--- config.mk ---
export PLATFORM = asap7
export DESIGN_NAME = aes_ctr_sequencer_flat
export DESIGN_NICKNAME = d
export VERILOG_FILES = /design/src/rtl/aes_ctr_pkg.sv /design/src/rtl/aes_ctr_sequencer_if.sv /design/src/rtl/ctr_keystream_xor.sv /design/src/rtl/aes_ctr_sequencer.sv /design/src/flat_wrapper.sv
export SDC_FILE = /design/constraint.sdc
export NUM_CORES = 1
export LEC_CHECK = 0
export BUFFER_PORTS_ARGS = -buffer_cell BUFx2_ASAP7_75t_R
export CORE_MARGIN = 1.2
export CORE_UTILIZATION = 40
export CORNER = BC
export CTS_CLUSTER_DIAMETER = 5
export DETAILED_ROUTE_END_ITERATION = 6
export PLACE_DENSITY = 0.66
export SLEW_MARGIN = 25
export SYNTH_ARGS = -nofsm -noshare
export SYNTH_HDL_FRONTEND = slang
export SYNTH_HIERARCHICAL = 1
export SYNTH_MINIMUM_KEEP_SIZE = 0
export SYNTH_SLANG_ARGS = --single-unit
--- constraint.sdc ---
# times in ps, capacitances in fF
create_clock -name clk -period 290 [get_ports clk]
set_clock_uncertainty 20 [all_clocks]
set_input_delay 58 -clock clk [delete_from_list [all_inputs] [get_ports clk]]
set_output_delay 58 -clock clk [all_outputs]
set_load 1 [all_outputs]
--- src/rtl/aes_ctr_pkg.sv ---
// Shared types, widths and helpers for the AES-CTR sequencer and its datapath.
package aes_ctr_pkg;

  localparam int BLK_W = 128;
  localparam int LEN_W = 16;

  typedef enum logic [2:0] {
    IDLE,
    ISSUE,
    WAIT_AES,
    WAIT_IN,
    EMIT,
    FINISH
  } state_t;

  // Keep-mask for the final block: bytes 0..last_bytes-1 kept, the rest cleared.
  // Byte 0 is the most significant byte. last_bytes==0 means a full block.
  function automatic logic [BLK_W-1:0] mask_last(input logic [3:0] last_bytes);
    logic [BLK_W-1:0] m;
    m = '1;
    for (int b = 0; b < BLK_W / 8; b++) begin
      if (last_bytes != 4'd0 && b >= int'(last_bytes)) begin
        m[BLK_W-1-8*b -: 8] = 8'h00;
      end
    end
    return m;
  endfunction

endpackage

--- src/rtl/aes_ctr_sequencer_if.sv ---
// Bundle of the message-control, plaintext, ciphertext and AES-core signals.
//
// Stream handshake: a transfer happens on a rising clk edge where valid and
// ready are both high. The source holds valid and data steady until that
// edge; ready may depend on state but never on valid of the same stream.
// Core handshake: aes_start is a one-cycle request, aes_block stays stable
// until the one-cycle aes_done pulse that carries aes_result.
interface aes_ctr_sequencer_if;
  import aes_ctr_pkg::*;

  logic             start;
  logic [BLK_W-1:0] iv;
  logic [LEN_W-1:0] num_blocks;
  logic [3:0]       last_bytes;
  logic             busy;
  logic             done;

  logic             in_valid;
  logic [BLK_W-1:0] in_data;
  logic             in_ready;

  logic             out_valid;
  logic [BLK_W-1:0] out_data;
  logic             out_last;
  logic             out_ready;

  logic             aes_start;
  logic [BLK_W-1:0] aes_block;
  logic             aes_done;
  logic [BLK_W-1:0] aes_result;

  // Sequencer side.
  modport master (
    input  start, iv, num_blocks, last_bytes,
    input  in_valid, in_data, out_ready,
    input  aes_done, aes_result,
    output busy, done, in_ready,
    output out_valid, out_data, out_last,
    output aes_start, aes_block
  );

  // Environment side: message buffer, downstream sink and AES core.
  modport slave (
    output start, iv, num_blocks, last_bytes,
    output in_valid, in_data, out_ready,
    output aes_done, aes_result,
    input  busy, done, in_ready,
    input  out_valid, out_data, out_last,
    input  aes_start, aes_block
  );

endinterface

--- src/rtl/ctr_keystream_xor.sv ---
// Combinational keystream XOR with final-block byte masking; shared with decrypt.
module ctr_keystream_xor
  import aes_ctr_pkg::*;
(
  input  logic [BLK_W-1:0] data,
  input  logic [BLK_W-1:0] ks,
  input  logic             last,
  input  logic [3:0]       last_bytes,
  output logic [BLK_W-1:0] result
);

  // Mask only applies to the final block of a message.
  always_comb begin
    result = data ^ ks;
    if (last) begin
      result = result & mask_last(last_bytes);
    end
  end

endmodule

--- src/rtl/aes_ctr_sequencer.sv ---
// Drives one external AES-256 core through a CTR-mode message, one block at a time.
module aes_ctr_sequencer
  import aes_ctr_pkg::*;
(
  input  logic                clk,
  input  logic                rst,
  aes_ctr_sequencer_if.master bus,
  output state_t              dbg_state
);

  state_t           state;
  state_t           state_nxt;
  logic [BLK_W-1:0] ctr;
  logic [BLK_W-1:0] ks;
  logic [BLK_W-1:0] out_data_r;
  logic [BLK_W-1:0] xor_out;
  logic [LEN_W-1:0] rem;
  logic [3:0]       lb;
  logic             busy_r;
  logic             out_valid_r;
  logic             out_last_r;
  logic             is_last;

  assign is_last   = (rem == LEN_W'(1));
  assign dbg_state = state;

  assign bus.busy      = busy_r;
  assign bus.out_valid = out_valid_r;
  assign bus.out_data  = out_data_r;
  assign bus.out_last  = out_last_r;
  // ctr only moves in IDLE and EMIT, so it is stable for the whole core request.
  assign bus.aes_block = ctr;

  ctr_keystream_xor u_xor (
    .data       (bus.in_data),
    .ks         (ks),
    .last       (is_last),
    .last_bytes (lb),
    .result     (xor_out)
  );

  // State register; reset aborts any message and drops back to IDLE.
  always_ff @(posedge clk) begin
    if (rst) begin
      state <= IDLE;
    end else begin
      state <= state_nxt;
    end
  end

  // Next-state and state-decoded strobes; in_ready depends on state only.
  always_comb begin
    state_nxt     = state;
    bus.aes_start = 1'b0;
    bus.in_ready  = 1'b0;
    bus.done      = 1'b0;
    case (state)
      IDLE: begin
        if (bus.start) begin
          state_nxt = (bus.num_blocks == '0) ? FINISH : ISSUE;
        end
      end
      ISSUE: begin
        bus.aes_start = 1'b1;
        state_nxt     = WAIT_AES;
      end
      WAIT_AES: begin
        if (bus.aes_done) begin
          state_nxt = WAIT_IN;
        end
      end
      WAIT_IN: begin
        bus.in_ready = 1'b1;
        if (bus.in_valid) begin
          state_nxt = EMIT;
        end
      end
      EMIT: begin
        if (bus.out_ready) begin
          state_nxt = is_last ? FINISH : ISSUE;
        end
      end
      FINISH: begin
        bus.done  = 1'b1;
        state_nxt = IDLE;
      end
      default: begin
        state_nxt = IDLE;
      end
    endcase
  end

  // Message registers: counter, remaining count, keystream and output holding stage.
  always_ff @(posedge clk) begin
    if (rst) begin
      ctr         <= '0;
      rem         <= '0;
      lb          <= '0;
      ks          <= '0;
      busy_r      <= 1'b0;
      out_valid_r <= 1'b0;
      out_data_r  <= '0;
      out_last_r  <= 1'b0;
    end else begin
      case (state)
        IDLE: begin
          if (bus.start) begin
            ctr    <= bus.iv;
            rem    <= bus.num_blocks;
            lb     <= bus.last_bytes;
            busy_r <= 1'b1;
          end
        end
        WAIT_AES: begin
          if (bus.aes_done) begin
            ks <= bus.aes_result;
          end
        end
        WAIT_IN: begin
          if (bus.in_valid) begin
            out_data_r  <= xor_out;
            out_valid_r <= 1'b1;
            out_last_r  <= is_last;
          end
        end
        EMIT: begin
          if (bus.out_ready) begin
            out_valid_r <= 1'b0;
            out_last_r  <= 1'b0;
            rem         <= rem - LEN_W'(1);
            if (!is_last) begin
              // Plain modular increment: all-ones wraps to zero.
              ctr <= ctr + BLK_W'(1);
            end
          end
        end
        FINISH: begin
          busy_r <= 1'b0;
        end
        default: begin
        end
      endcase
    end
  end

endmodule

--- src/flat_wrapper.sv ---
// flat-port wrapper written by rule: the top's interface ports become plain ports
module aes_ctr_sequencer_flat import aes_ctr_pkg::*;
  (clk, rst, dbg_state, bus_start, bus_iv, bus_num_blocks, bus_last_bytes, bus_in_valid, bus_in_data, bus_out_ready, bus_aes_done, bus_aes_result, bus_busy, bus_done, bus_in_ready, bus_out_valid, bus_out_data, bus_out_last, bus_aes_start, bus_aes_block);
  aes_ctr_sequencer_if bus_i ();
  input  logic clk;
  input  logic rst;
  output state_t dbg_state;
  input wire logic [$bits(bus_i.start)-1:0] bus_start;
  input wire logic [$bits(bus_i.iv)-1:0] bus_iv;
  input wire logic [$bits(bus_i.num_blocks)-1:0] bus_num_blocks;
  input wire logic [$bits(bus_i.last_bytes)-1:0] bus_last_bytes;
  input wire logic [$bits(bus_i.in_valid)-1:0] bus_in_valid;
  input wire logic [$bits(bus_i.in_data)-1:0] bus_in_data;
  input wire logic [$bits(bus_i.out_ready)-1:0] bus_out_ready;
  input wire logic [$bits(bus_i.aes_done)-1:0] bus_aes_done;
  input wire logic [$bits(bus_i.aes_result)-1:0] bus_aes_result;
  output wire logic [$bits(bus_i.busy)-1:0] bus_busy;
  output wire logic [$bits(bus_i.done)-1:0] bus_done;
  output wire logic [$bits(bus_i.in_ready)-1:0] bus_in_ready;
  output wire logic [$bits(bus_i.out_valid)-1:0] bus_out_valid;
  output wire logic [$bits(bus_i.out_data)-1:0] bus_out_data;
  output wire logic [$bits(bus_i.out_last)-1:0] bus_out_last;
  output wire logic [$bits(bus_i.aes_start)-1:0] bus_aes_start;
  output wire logic [$bits(bus_i.aes_block)-1:0] bus_aes_block;
  assign bus_i.start = bus_start;
  assign bus_i.iv = bus_iv;
  assign bus_i.num_blocks = bus_num_blocks;
  assign bus_i.last_bytes = bus_last_bytes;
  assign bus_i.in_valid = bus_in_valid;
  assign bus_i.in_data = bus_in_data;
  assign bus_i.out_ready = bus_out_ready;
  assign bus_i.aes_done = bus_aes_done;
  assign bus_i.aes_result = bus_aes_result;
  assign bus_busy = bus_i.busy;
  assign bus_done = bus_i.done;
  assign bus_in_ready = bus_i.in_ready;
  assign bus_out_valid = bus_i.out_valid;
  assign bus_out_data = bus_i.out_data;
  assign bus_out_last = bus_i.out_last;
  assign bus_aes_start = bus_i.aes_start;
  assign bus_aes_block = bus_i.aes_block;
  aes_ctr_sequencer u_core (.clk(clk), .rst(rst), .bus(bus_i), .dbg_state(dbg_state));
endmodule
Yosys cells after proc, flatten, opt, wreduce, memory -nomap -nowiden
Cells that the tools add are included.
{ "classes": {"add_sub_neg": 2, "order_cmp": 15, "n_eq_ne": 11, "muxes": 57, "bitwise": 2, "n_reduce_logical": 29} }
{ "ops": {"columns": ["operator", "n"], "rows": [
  ["$mux 128", 4],
  ["$mux 8", 32],
  ["$pmux 128 s2", 1],
  ["$add 128x1->128 const B", 1],
  ["$and 128x128->128", 1],
  ["$xor 128x128->128", 1],
  ["$mux 16", 2],
  ["$pmux 16 s2", 1],
  ["$ge 4x4->1 const A", 7],
  ["$mux 3", 6],
  ["$eq 16x1->1 const B", 1],
  ["$ge 3x4->1 const A", 4],
  ["$logic_not 16->1", 1],
  ["$sub 16x1->16 const B", 1],
  ["$logic_and 1x1->1", 15],
  ["$pmux 3 s5", 1],
  ["$ne 2x2->1 const B", 5],
  ["$ge 1x4->1 const A", 2],
  ["$ge 2x4->1 const A", 2],
  ["$reduce_and 2->1", 4],
  ["$reduce_and 4->1", 2],
  ["$mux 1", 7],
  ["$eq 3x2->1 const B", 2],
  ["$eq 3x3->1 const B", 2],
  ["other kinds (6)", 11]
]} }
{ "totals": {"register_bits": 410, "inputBits": 410, "output_inout_bits": 265, "elab_cells": 125} }

Logic depth before layout (Yosys ltp)
Gate-level depths: netlist of the first run.
{ "logic_depth": {"word_depth": 6, "depth_mapped": 10, "ltp_nobuf": 8} }

Cells and area by module
Netlist of the first run, hierarchy kept.
{ "by_module_without_submodules": {"columns": ["module", "instances", "cells_each", "area_each_um2", "seq_area_each_um2"], "rows": [
  ["aes_ctr_sequencer", 1, 2618, 312.537, 119.556],
  ["ctr_keystream_xor", 1, 294, 38.331, 0.000]
]} }

Least setup slack after synthesis of the first run
No wires, ideal clock.
{ "synth_timing": {"path_type": "reg-to-reg", "startpoint": "register u_core.ctr[0], in the netlist u_core/bus.aes_block[0]", "endpoint": "register u_core.ctr[102], in the netlist u_core/bus.aes_block[102]", "setup_time_ps": 10.1, "arrival_ps": 279.6, "t_required_ps": 259.9, "path_slack_ps": -19.7, "path_stages_with_launch": 9, "n_path_buf": 1, "synth_period_minus_slack_ps": 309.7, "cell_sequence": "DFFHQNx1 OR5x1 BUFx3 OR4x2 OR4x2 OR4x1 OR5x1 OA22x2 OA211x2"} }
{ "synth_via": {"elab_chain_len": 4} }
{ "synth_lines": {"columns": ["item", "line_no", "text"], "rows": [
  ["start, declared", "aes_ctr_sequencer.sv:13", "logic [BLK_W-1:0] ctr;"],
  ["start signal, assigned", "aes_ctr_sequencer.sv:108", "ctr <= bus.iv;"],
  ["start signal, assigned", "aes_ctr_sequencer.sv:133", "ctr <= ctr + BLK_W'(1);"],
  ["$add 128x1->128", "aes_ctr_sequencer.sv:133", null],
  ["$mux 128", "aes_ctr_sequencer.sv:131", "if (!is_last) begin"],
  ["$mux 128", "aes_ctr_sequencer.sv:127", "if (bus.out_ready) begin"],
  ["$pmux 128 s2", "aes_ctr_sequencer.sv:105", "case (state)"]
]} }
No other way between the ends. The select of a mux whose other input is x is not followed.
A chain may end at the register's enable or synchronous reset.

Worst setup path after layout of the first run
{ "layout_timing": {"startpoint": "register u_core.state[0], in the netlist u_core/dbg_state[0]", "endpoint": "register u_core.ks[120]"} }
{ "layout_via": {"elab_chain_len": 2} }
{ "layout_lines": {"columns": ["item", "line_no", "text"], "rows": [
  ["start, declared", "aes_ctr_sequencer.sv:11", "state_t state;"],
  ["start signal, assigned", "aes_ctr_sequencer.sv:47", "state <= state_nxt;"],
  ["$eq 3x2->1", "aes_ctr_sequencer.sv:105", null],
  ["$reduce_and 2->1 (no source line)", null, null],
  ["end signal, assigned", "aes_ctr_sequencer.sv:116", "ks <= bus.aes_result;"],
  ["end, declared", "aes_ctr_sequencer.sv:14", "logic [BLK_W-1:0] ks;"]
]} }
No other way between the ends.

==> flow_metrics.tcl, run 1 <==
set metrics [dict create \
    synth_seq_cells 410 \
    power_density_nw_per_um2 26900 \
    crit_chain "NAND2x1 > BUFx3 > OR3x4 > BUFx24 > OA211x2 > BUFx2" \
    hp-class "primary input to flip-flop" \
    async_reset_ff_frac 0 \
    worstSetupPathType "flip-flop to flip-flop" \
    dp_hpwl_mm 9.56 \
    max_slew_margin 0.494 \
    critPathRequiredTime_ps 338 \
    wl_m3_mm 6.03 \
    multi_input_comb_area_sq_um 195 \
    hp-start "bus_aes_result[47]" \
    hold_ws_ps 5.07 \
    routabilityCongestion 0.647 \
    initial_utilization 0.404 \
    viasPerCell 7.45 \
    crit_path_top_delay_cell "OA211x2" \
    avgSynthCellArea_sq_um 0.120 \
    dp.cells 3892 \
    p_leak_nw 352 \
    tns_ps -284 \
    syn_to_final_growth_pct 42.7 \
    drt_wl_total_mm 13.0 \
    r2r_cells 6 \
    m2_length_mm 4.56 \
    r2r-end "u_core/ks[120]" \
    cpPeakStageDelay_ps 52 \
    rsz0062_at_grt "yes" \
    status "complete, but fails checks" \
    die_w_um 32.0 \
    die-area_sq_um 1030 \
    yosysWarnings 34 \
    drt_first_pass_iters 6 \
    drtIter0Drc 900 \
    maxSlewViolCount 0 \
    vias 34900 \
    clockRootBuffer "BUFx8" \
    vdd_drop_max_v 0.00824 \
    path_max_fanout 84 \
    final_cell_mix "1304 x BUFx2, 467 x INVx1, 405 x DFFHQNx1, 313 x OA211x2, 274 x AO21x1" \
    fillers 4269 \
    final_nets 4758 \
    rows 109 \
    ys.flop_type "DFFHQNx1" \
    layout_min_cycle_time_ps 310 \
    core-area_sq_um 869 \
    numPortBuffers 674 \
    min_to "u_core/ks[47]" \
    cp-end-kind "flip-flop" \
    ios 675 \
    syn_nets 3322 \
    fin_util 0.576 \
    setup_violations 47 \
    timing.rr.start "u_core/dbg_state[0]" \
    holdPathStages 4 \
    clk_path_buf_depth 3 \
    regArea_sq_um 120 \
    violations "negative setup slack" \
    cts_buffers 74 \
    clk_latency_ps 79 \
    grt-ovfl-total 0 \
    final_hold_viol_count 0 \
    grt_max_degree 86 \
    synth_area_sq_um 351 \
    pre_cts_ws_ps -11.6 \
    wl_per_cell_um 2.77 \
    fin_area_sq_um 501 \
    path_delay_family "buffers and inverters" \
    place_area_sq_um 417 \
    routed-wl-m4_mm 1.82 \
    drc 0 \
    grt_usage 0.145 \
    power.total_mw 13.5 \
    diodes 0 \
    worst_pin_slew_ps 162 \
    syn_inst 2912 \
    crit_cells 6 \
    grt_pass1_wl_mm 18.6 \
    layout_setup_ws_ps -19.6 \
    clock-sinks 410 \
    drv_cap 0 \
    final_common_cell "BUFx2" \
    die_y_um 32.0 \
    clkTransAtPathRegs_ps 9 \
    cts_tree "done" \
    worst-path-buf-inv 3 \
    r2r_setup_slack_ps -20 \
    grt_pass1_vias 31000 \
    drive_above_1_share 0.555 \
    seq_area_frac_synth 0.341 \
    h-tree-depth 3 \
    critPathLaunchType "flip-flop" \
    period_share 1.07 \
    arrival_ps 358 \
    clock.fmax_ghz 3.23 \
    yosys.cell_types.count 46 \
    final_cells 4681 \
    postRouteAntennaNets 0 \
]
-- worst max-delay path by stage --
stage	from	to
CTS	u_core/bus.aes_block[4]	u_core/bus.aes_block[102]
detailed placement	u_core/bus.aes_block[0]	u_core/bus.aes_block[102]
global placement	u_core/bus.aes_block[0]	u_core/bus.aes_block[102]
finish	u_core/dbg_state[0]	u_core/ks[120]
global route	u_core/dbg_state[0]	u_core/ks[123]
floorplan	u_core/bus.aes_block[0]	u_core/bus.aes_block[95]
-- cells by family (layout without fill, tap and decap cells) --
group,Yosys count,in the layout,synth area share
buffers and inverters,690,2186,0.108
AND/OR/NAND/NOR,841,841,0.229
XOR/XNOR,130,130,0.0594
AO/OA/AOI/OAI,841,841,0.263
flip-flops,410,410,0.341
-- layer usage --
layer	part of all wire	global-route usage	vias up
M1	-	-	13000
M2	0.35	0.319	18400
M3	0.47	0.287	2985
M4	0.14	0.0648	508
M5	0.042	0.0375	10
M6	0.000077	0	0
M7	0	0	-
-- registers in the layout, indices dropped and copies added, names as in the netlist --
register,count
u_core/bus.aes_block,128
u_core/bus.out_data,128
u_core/ks,128
u_core/rem,16
u_core/lb,4
u_core/dbg_state,3
u_core/bus.busy,1
u_core/bus.out_last,1
u_core/bus.out_valid,1
-- cell type report --
| type | instances | area share |
|---|---|---|
| flip-flops and latches | 410 | 0.239 |
| multi-input cells | 1812 | 0.389 |
| repair buffers | 1581 | 0.246 |
| clock inverters | 34 | 0.0114 |
| well taps | 273 | 0.0159 |
| clock buffers | 102 | 0.0576 |
| inverters | 469 | 0.0411 |
-- synthesized netlist by cell type, drive strengths merged (45+ instances only) --
cell type    n  area share
INV        469       0.058
DFFHQN     410        0.34
OA211      313        0.10
AO21       274       0.068
BUF        221       0.049
NAND2      187       0.047
OR4        141       0.041
NOR2       128       0.037
OR3        125       0.031
XNOR2       81       0.037
AND2        76       0.019
OR2         68       0.017
OA21        60       0.017
XOR2        49       0.022
OR5         46       0.015
AO32        45       0.015
-- worst min-delay path: cells and delay by family --
kind | cells | cell delay, ps
compound gates | 1 | 21
buf+inv | 3 | 35
-- report_power, final --
group	switching, mW	leakage, nW	total (mW)	internal (mW)
Combinational	2.69	253	5.56	2.87
Clock	1.40	32.2	4.31	2.91
Sequential	0.466	67.3	3.60	3.14
-- timing repair --
item                                    4_1_cts  5_1_grt
pin swaps                                    23       52
setup buffers                                 7       21
endpoints found under the setup margin       27       83
hold endpoints to repair                    335        7
gates cloned                                  0        2
resized for setup                             9       26
hold buffers                                618        7
(Power assumes the default switching activity.)
==> inputs of run 2 (changes only) <==
--- a/config.mk
+++ b/config.mk
@@ -7,11 +7,11 @@
 export LEC_CHECK = 0
 export BUFFER_PORTS_ARGS = -buffer_cell BUFx2_ASAP7_75t_R
 export CORE_MARGIN = 1.2
-export CORE_UTILIZATION = 40
+export CORE_UTILIZATION = 55
 export CORNER = BC
 export CTS_CLUSTER_DIAMETER = 5
 export DETAILED_ROUTE_END_ITERATION = 6
-export PLACE_DENSITY = 0.66
+export PLACE_DENSITY = 0.82
 export SLEW_MARGIN = 25
 export SYNTH_ARGS = -nofsm -noshare
 export SYNTH_HDL_FRONTEND = slang
==> constraint.sdc (replaced) <==
# times in ps, capacitances in fF
create_clock -name clk -period 330 [get_ports clk]
set_clock_uncertainty 20 [all_clocks]
set_input_delay 66 -clock clk [delete_from_list [all_inputs] [get_ports clk]]
set_output_delay 66 -clock clk [all_outputs]
set_load 1 [all_outputs]
==> run 2 against run 1 <==
The run now ends clean. Global-route usage up 4.5 points. Clock power down 25%. Flip-flop and latch count unchanged. Fmax down 4.5%. Setup slack better by 25 ps. Via count down 1.5%. Register-to-register slack better by 25 ps.
==> flow_metrics.tcl, run 2 (synthesized netlist as in run 1, its figures left out) <==
set metrics [dict create \
    status "complete, no violations" \
    cts_tree "done" \
    p_leak_nw 304 \
    routed-wl-m4_mm 2.38 \
    dp.cells 3689 \
    arrival_ps 371 \
    fillers 2524 \
    fin_util 0.730 \
    layout_min_cycle_time_ps 324 \
    critPathRequiredTime_ps 376 \
    worstSetupPathType "flip-flop to flip-flop" \
    regArea_sq_um 120 \
    ios 675 \
    hold_ws_ps 4.10 \
    drive_above_1_share 0.499 \
    tns_ps 0 \
    initial_utilization 0.561 \
    clk_latency_ps 81 \
    layout_setup_ws_ps 5.83 \
    cp-end-kind "flip-flop" \
    routabilityCongestion 0.654 \
    clockRootBuffer "BUFx8" \
    clock.fmax_ghz 3.08 \
    die-area_sq_um 765 \
    m2_length_mm 3.71 \
    diodes 0 \
    drtIter0Drc 1023 \
    final_hold_viol_count 0 \
    final_nets 4321 \
    pre_cts_ws_ps 13.2 \
    worst_pin_slew_ps 196 \
    die_w_um 27.7 \
    final_common_cell "BUFx2" \
    vias 34400 \
    final_cells 4191 \
    h-tree-depth 2 \
    drt_wl_total_mm 12.8 \
    clkTransAtPathRegs_ps 10 \
    clock-sinks 410 \
    multi_input_comb_area_sq_um 194 \
    cts_buffers 59 \
    core-area_sq_um 625 \
    syn_to_final_growth_pct 30.0 \
    drt_first_pass_iters 5 \
    postRouteAntennaNets 0 \
    rsz0062_at_grt "no" \
    clk_path_buf_depth 3 \
    grt_max_degree 129 \
    path_max_fanout 8 \
    grt_usage 0.190 \
    max_slew_margin 0.387 \
    setup_violations 0 \
    grt_pass1_wl_mm 18.4 \
    viasPerCell 8.20 \
    wl_m3_mm 5.98 \
    period_share 0.982 \
    grt_pass1_vias 31100 \
    rows 92 \
    vdd_drop_max_v 0.00976 \
    hp-class "primary input to flip-flop" \
    grt-ovfl-total 0 \
    power_density_nw_per_um2 23700 \
    drv_cap 0 \
    numPortBuffers 674 \
    final_cell_mix "1070 x BUFx2, 467 x INVx1, 409 x DFFHQNx1, 313 x OA211x2, 274 x AO21x1" \
    postCtsSetupRepairBufs 0 \
    die_y_um 27.7 \
    dp_hpwl_mm 8.97 \
    drc 0 \
    maxSlewViolCount 0 \
    r2r_setup_slack_ps 6 \
    critPathLaunchType "flip-flop" \
    wl_per_cell_um 3.05 \
]
## run 2: what timing repair did
action	CTS	global route
endpoints found under the hold margin	233	0
setup endpoints to repair	0	1
hold buffers	391	0
resized for setup	0	1
## run 2: layout make-up
type                       count  area share
clock inverter                28      0.0110
inverter                     469      0.0451
clock buffer                  82      0.0516
sequential                   410       0.262
tap                          231      0.0148
timing repair buffer        1159       0.191
multi-input combinational   1812       0.425
## run 2: power breakdown
part	total, mW	switching [mW]	leakage (nW)	internal, mW
combinational	4.28	2.15	211	2.13
sequential	3.27	0.527	67.1	2.75
clock	3.25	1.12	26.6	2.13
## run 2: path summary, 6_finish.rpt
check,from,cells past startpoint,endpoint
max reg2reg,u_core/bus.aes_block[3],7,u_core/bus.aes_block[66]
min reg2reg,u_core/bus.aes_block[125],1,u_core/bus.aes_block[125]
min,bus_in_data[37],4,u_core/bus.out_data[37]
max,u_core/bus.aes_block[3],7,u_core/bus.aes_block[66]
## run 2: metrics by stage
stage	total power [mW]	instance area, sq um
after CTS	10.7	456
after detailed placement	7.36	399
after floorplan	6.43	351
final	10.8	456
after global routing	11.0	456
after global placement	7.31	399
## run 2: routing by layer
metal / track usage / share of wire / up-vias
M4: 0.103 / 0.19 / 695
M7: 0.00175 / 0.0013 / -
M3: 0.386 / 0.47 / 4102
M6: 0 / 0.00047 / 8
M5: 0.0582 / 0.055 / 22
M1: - / - / 12100
M2: 0.382 / 0.29 / 17400
## run 2: critical path, cell delays in order, from the launching register on
cell and delay [ps]:
DFFHQNx1 43, OR5x1 54, OR4x1 44, OR5x1 57
OR4x1 41, OAI22x1 13, AO22x1 23, AND2x2 15
==> inputs of run 3 (changes only) <==
--- a/config.mk
+++ b/config.mk
@@ -6,6 +6,7 @@
 export NUM_CORES = 1
 export LEC_CHECK = 0
 export BUFFER_PORTS_ARGS = -buffer_cell BUFx2_ASAP7_75t_R
+export CORE_ASPECT_RATIO = 2
 export CORE_MARGIN = 1.2
 export CORE_UTILIZATION = 55
 export CORNER = BC
==> run 3 against run 2 <==
Combinational power is essentially flat. Total power is 9.6% lower. Routed wire length shrank 4.3%. Fmax is essentially flat. First-iteration DRC count fell by 19%. Sequential power about the same. Flip-flop and latch count unchanged. Core utilization fell by 3.6 points. Critical path depth shrank 2. Sequential share of layout area up 1.2 points. Via count decreased by 4.5%. Critical endpoint is now bus_in_ready. Largest cell class unchanged.
==> flow_metrics.tcl, run 3 (synthesized netlist as in run 1, its figures left out) <==
set metrics [dict create \
    grt_max_degree 88 \
    layout_min_cycle_time_ps 324 \
    power_density_nw_per_um2 22400 \
    crit_path_top_delay_cell "DFFHQNx2" \
    critPathLaunchType "flip-flop" \
    drv_cap 0 \
    tns_ps 0 \
    clk_path_buf_depth 3 \
    grt_pass1_vias 30100 \
    vdd_drop_max_v 0.00947 \
    worst_pin_slew_ps 208 \
    final_nets 4134 \
    viasPerCell 8.17 \
    clk_latency_ps 72 \
    numPortBuffers 674 \
    rsz0062_at_grt "yes" \
    cp-end-kind "output port" \
    hp-class "primary input to flip-flop" \
    setup_violations 0 \
    wl_per_cell_um 3.05 \
    period_share 0.982 \
    timing.rr.start "u_core/bus.aes_block[4]" \
    ios 675 \
    die_w_um 20.3 \
    p_leak_nw 291 \
    path_common_cell "INVx2" \
    h-tree-depth 2 \
    status "complete, no violations" \
    cts_tree "done" \
    die_y_um 38.1 \
    arrival_ps 238 \
    crit_chain "INVx2 > OR3x1 > INVx2 > BUFx10 > BUFx2" \
    drc 0 \
    cp-startpoint "u_core/dbg_state[2]" \
    dp_hpwl_mm 9.26 \
    clkTransAtPathRegs_ps 15 \
    critPathRequiredTime_ps 244 \
    postRouteAntennaNets 0 \
    path_max_fanout 44 \
    diodes 0 \
    max_slew_margin 0.349 \
    drt_wl_total_mm 12.3 \
    routabilityCongestion 0.686 \
    core-area_sq_um 628 \
    vias 32800 \
    die-area_sq_um 772 \
    grt-ovfl-total 0 \
    clock-sinks 410 \
    cpPeakStageDelay_ps 52 \
    cts_buffers 37 \
    drt_first_pass_iters 5 \
    drive_above_1_share 0.473 \
    fillers 2907 \
    rows 131 \
    grt_pass1_wl_mm 17.6 \
    clock.fmax_ghz 3.09 \
    final_hold_viol_count 0 \
    grt_usage 0.182 \
    final_cell_mix "880 x BUFx2, 466 x INVx1, 407 x DFFHQNx1, 313 x OA211x2, 274 x AO21x1" \
    fin_util 0.694 \
    worst-path-buf-inv 4 \
    worstSetupPathType "flip-flop to output port" \
    path_delay_family "buffers and inverters" \
    syn_to_final_growth_pct 24.2 \
    drtIter0Drc 825 \
    clockRootBuffer "BUFx8" \
    hp-start "bus_aes_result[36]" \
    initial_utilization 0.558 \
    final_common_cell "BUFx2" \
    maxSlewViolCount 0 \
]
-- run 3: cell count changes in the layout (fill, tap and decap cells not counted), moves of 3 or more --
cell	before	now
BUFx3	79	96
CKINVDCx8	1	4
BUFx12	8	3
BUFx4f	4	1
INVx8	5	1
BUFx2	1070	880
INVx3	7	4
BUFx16f	55	33
-- run 3: path summary, 6_finish.rpt --
kind	endpoint	slack, ps	depth (start not counted)
worst max-delay path	bus_in_ready	6	5
worst max register to register	u_core/bus.aes_block[106]	7	8
worst min-delay path	u_core/ks[36]	5	3
worst min register to register	u_core/bus.aes_block[125]	25	1
-- run 3: area by class of cell --
cell class | instances | area (sq um) | share of cell area
repair buffers | 994 | 75.9 | 0.174
clock buffers | 48 | 14.5 | 0.0334
well taps | 262 | 7.64 | 0.0175
flip-flops and latches | 410 | 120 | 0.274
inverters | 469 | 20.6 | 0.0472
multi-input cells | 1812 | 194 | 0.445
clock inverters | 19 | 3.85 | 0.00883
-- run 3: per-stage QoR --
step                      instance area [sq um]  power, mW  hold WS, ps  worst slack [ps]  std cells
after global placement                      402       7.38         23.1              1.94       3740
after detailed placement                    402       7.44         24.3             0.812       3740
after global routing                        436       9.97        0.349             -3.22       4014
after CTS                                   436       9.67       0.0132              1.12       4012
after floorplan                             351       6.43         20.3              20.3       2912
final                                       436       9.77         4.71              5.89       4014
-- run 3: timing repair --
item | in CTS | in global routing
gates resized for setup | 3 | 5
setup endpoints to repair | 1 | 11
pin swaps | 0 | 2
hold buffers | 205 | 0
endpoints found under the hold margin | 171 | 0
setup buffers | 0 | 3
-- run 3: where the power goes --
group / leakage [nW] / switching (mW) / internal, mW / total [mW]
clock: 16.7 / 0.899 / 1.31 / 2.21
combinational: 207 / 2.16 / 2.15 / 4.31
sequential: 67.2 / 0.513 / 2.74 / 3.26
-- run 3: metal layers --
metal  GRT usage  vias to the layer above  wire (um)
M6      0.000405                       16          3
M4        0.0713                      629       1780
M1             -                    11700          -
M2         0.349                    16900       3600
M3         0.376                     3533       5840
M7       0.00834                        -         64
M5        0.0861                       20        960
-- run 3: worst register-to-register path: cells and delay by family (launching register included) --
kind	cells	stage delay, ps
AND/OR/NAND/NOR	4	179
AO/OA/AOI/OAI	2	45
buffers and inverters	2	29
flip-flops	1	40
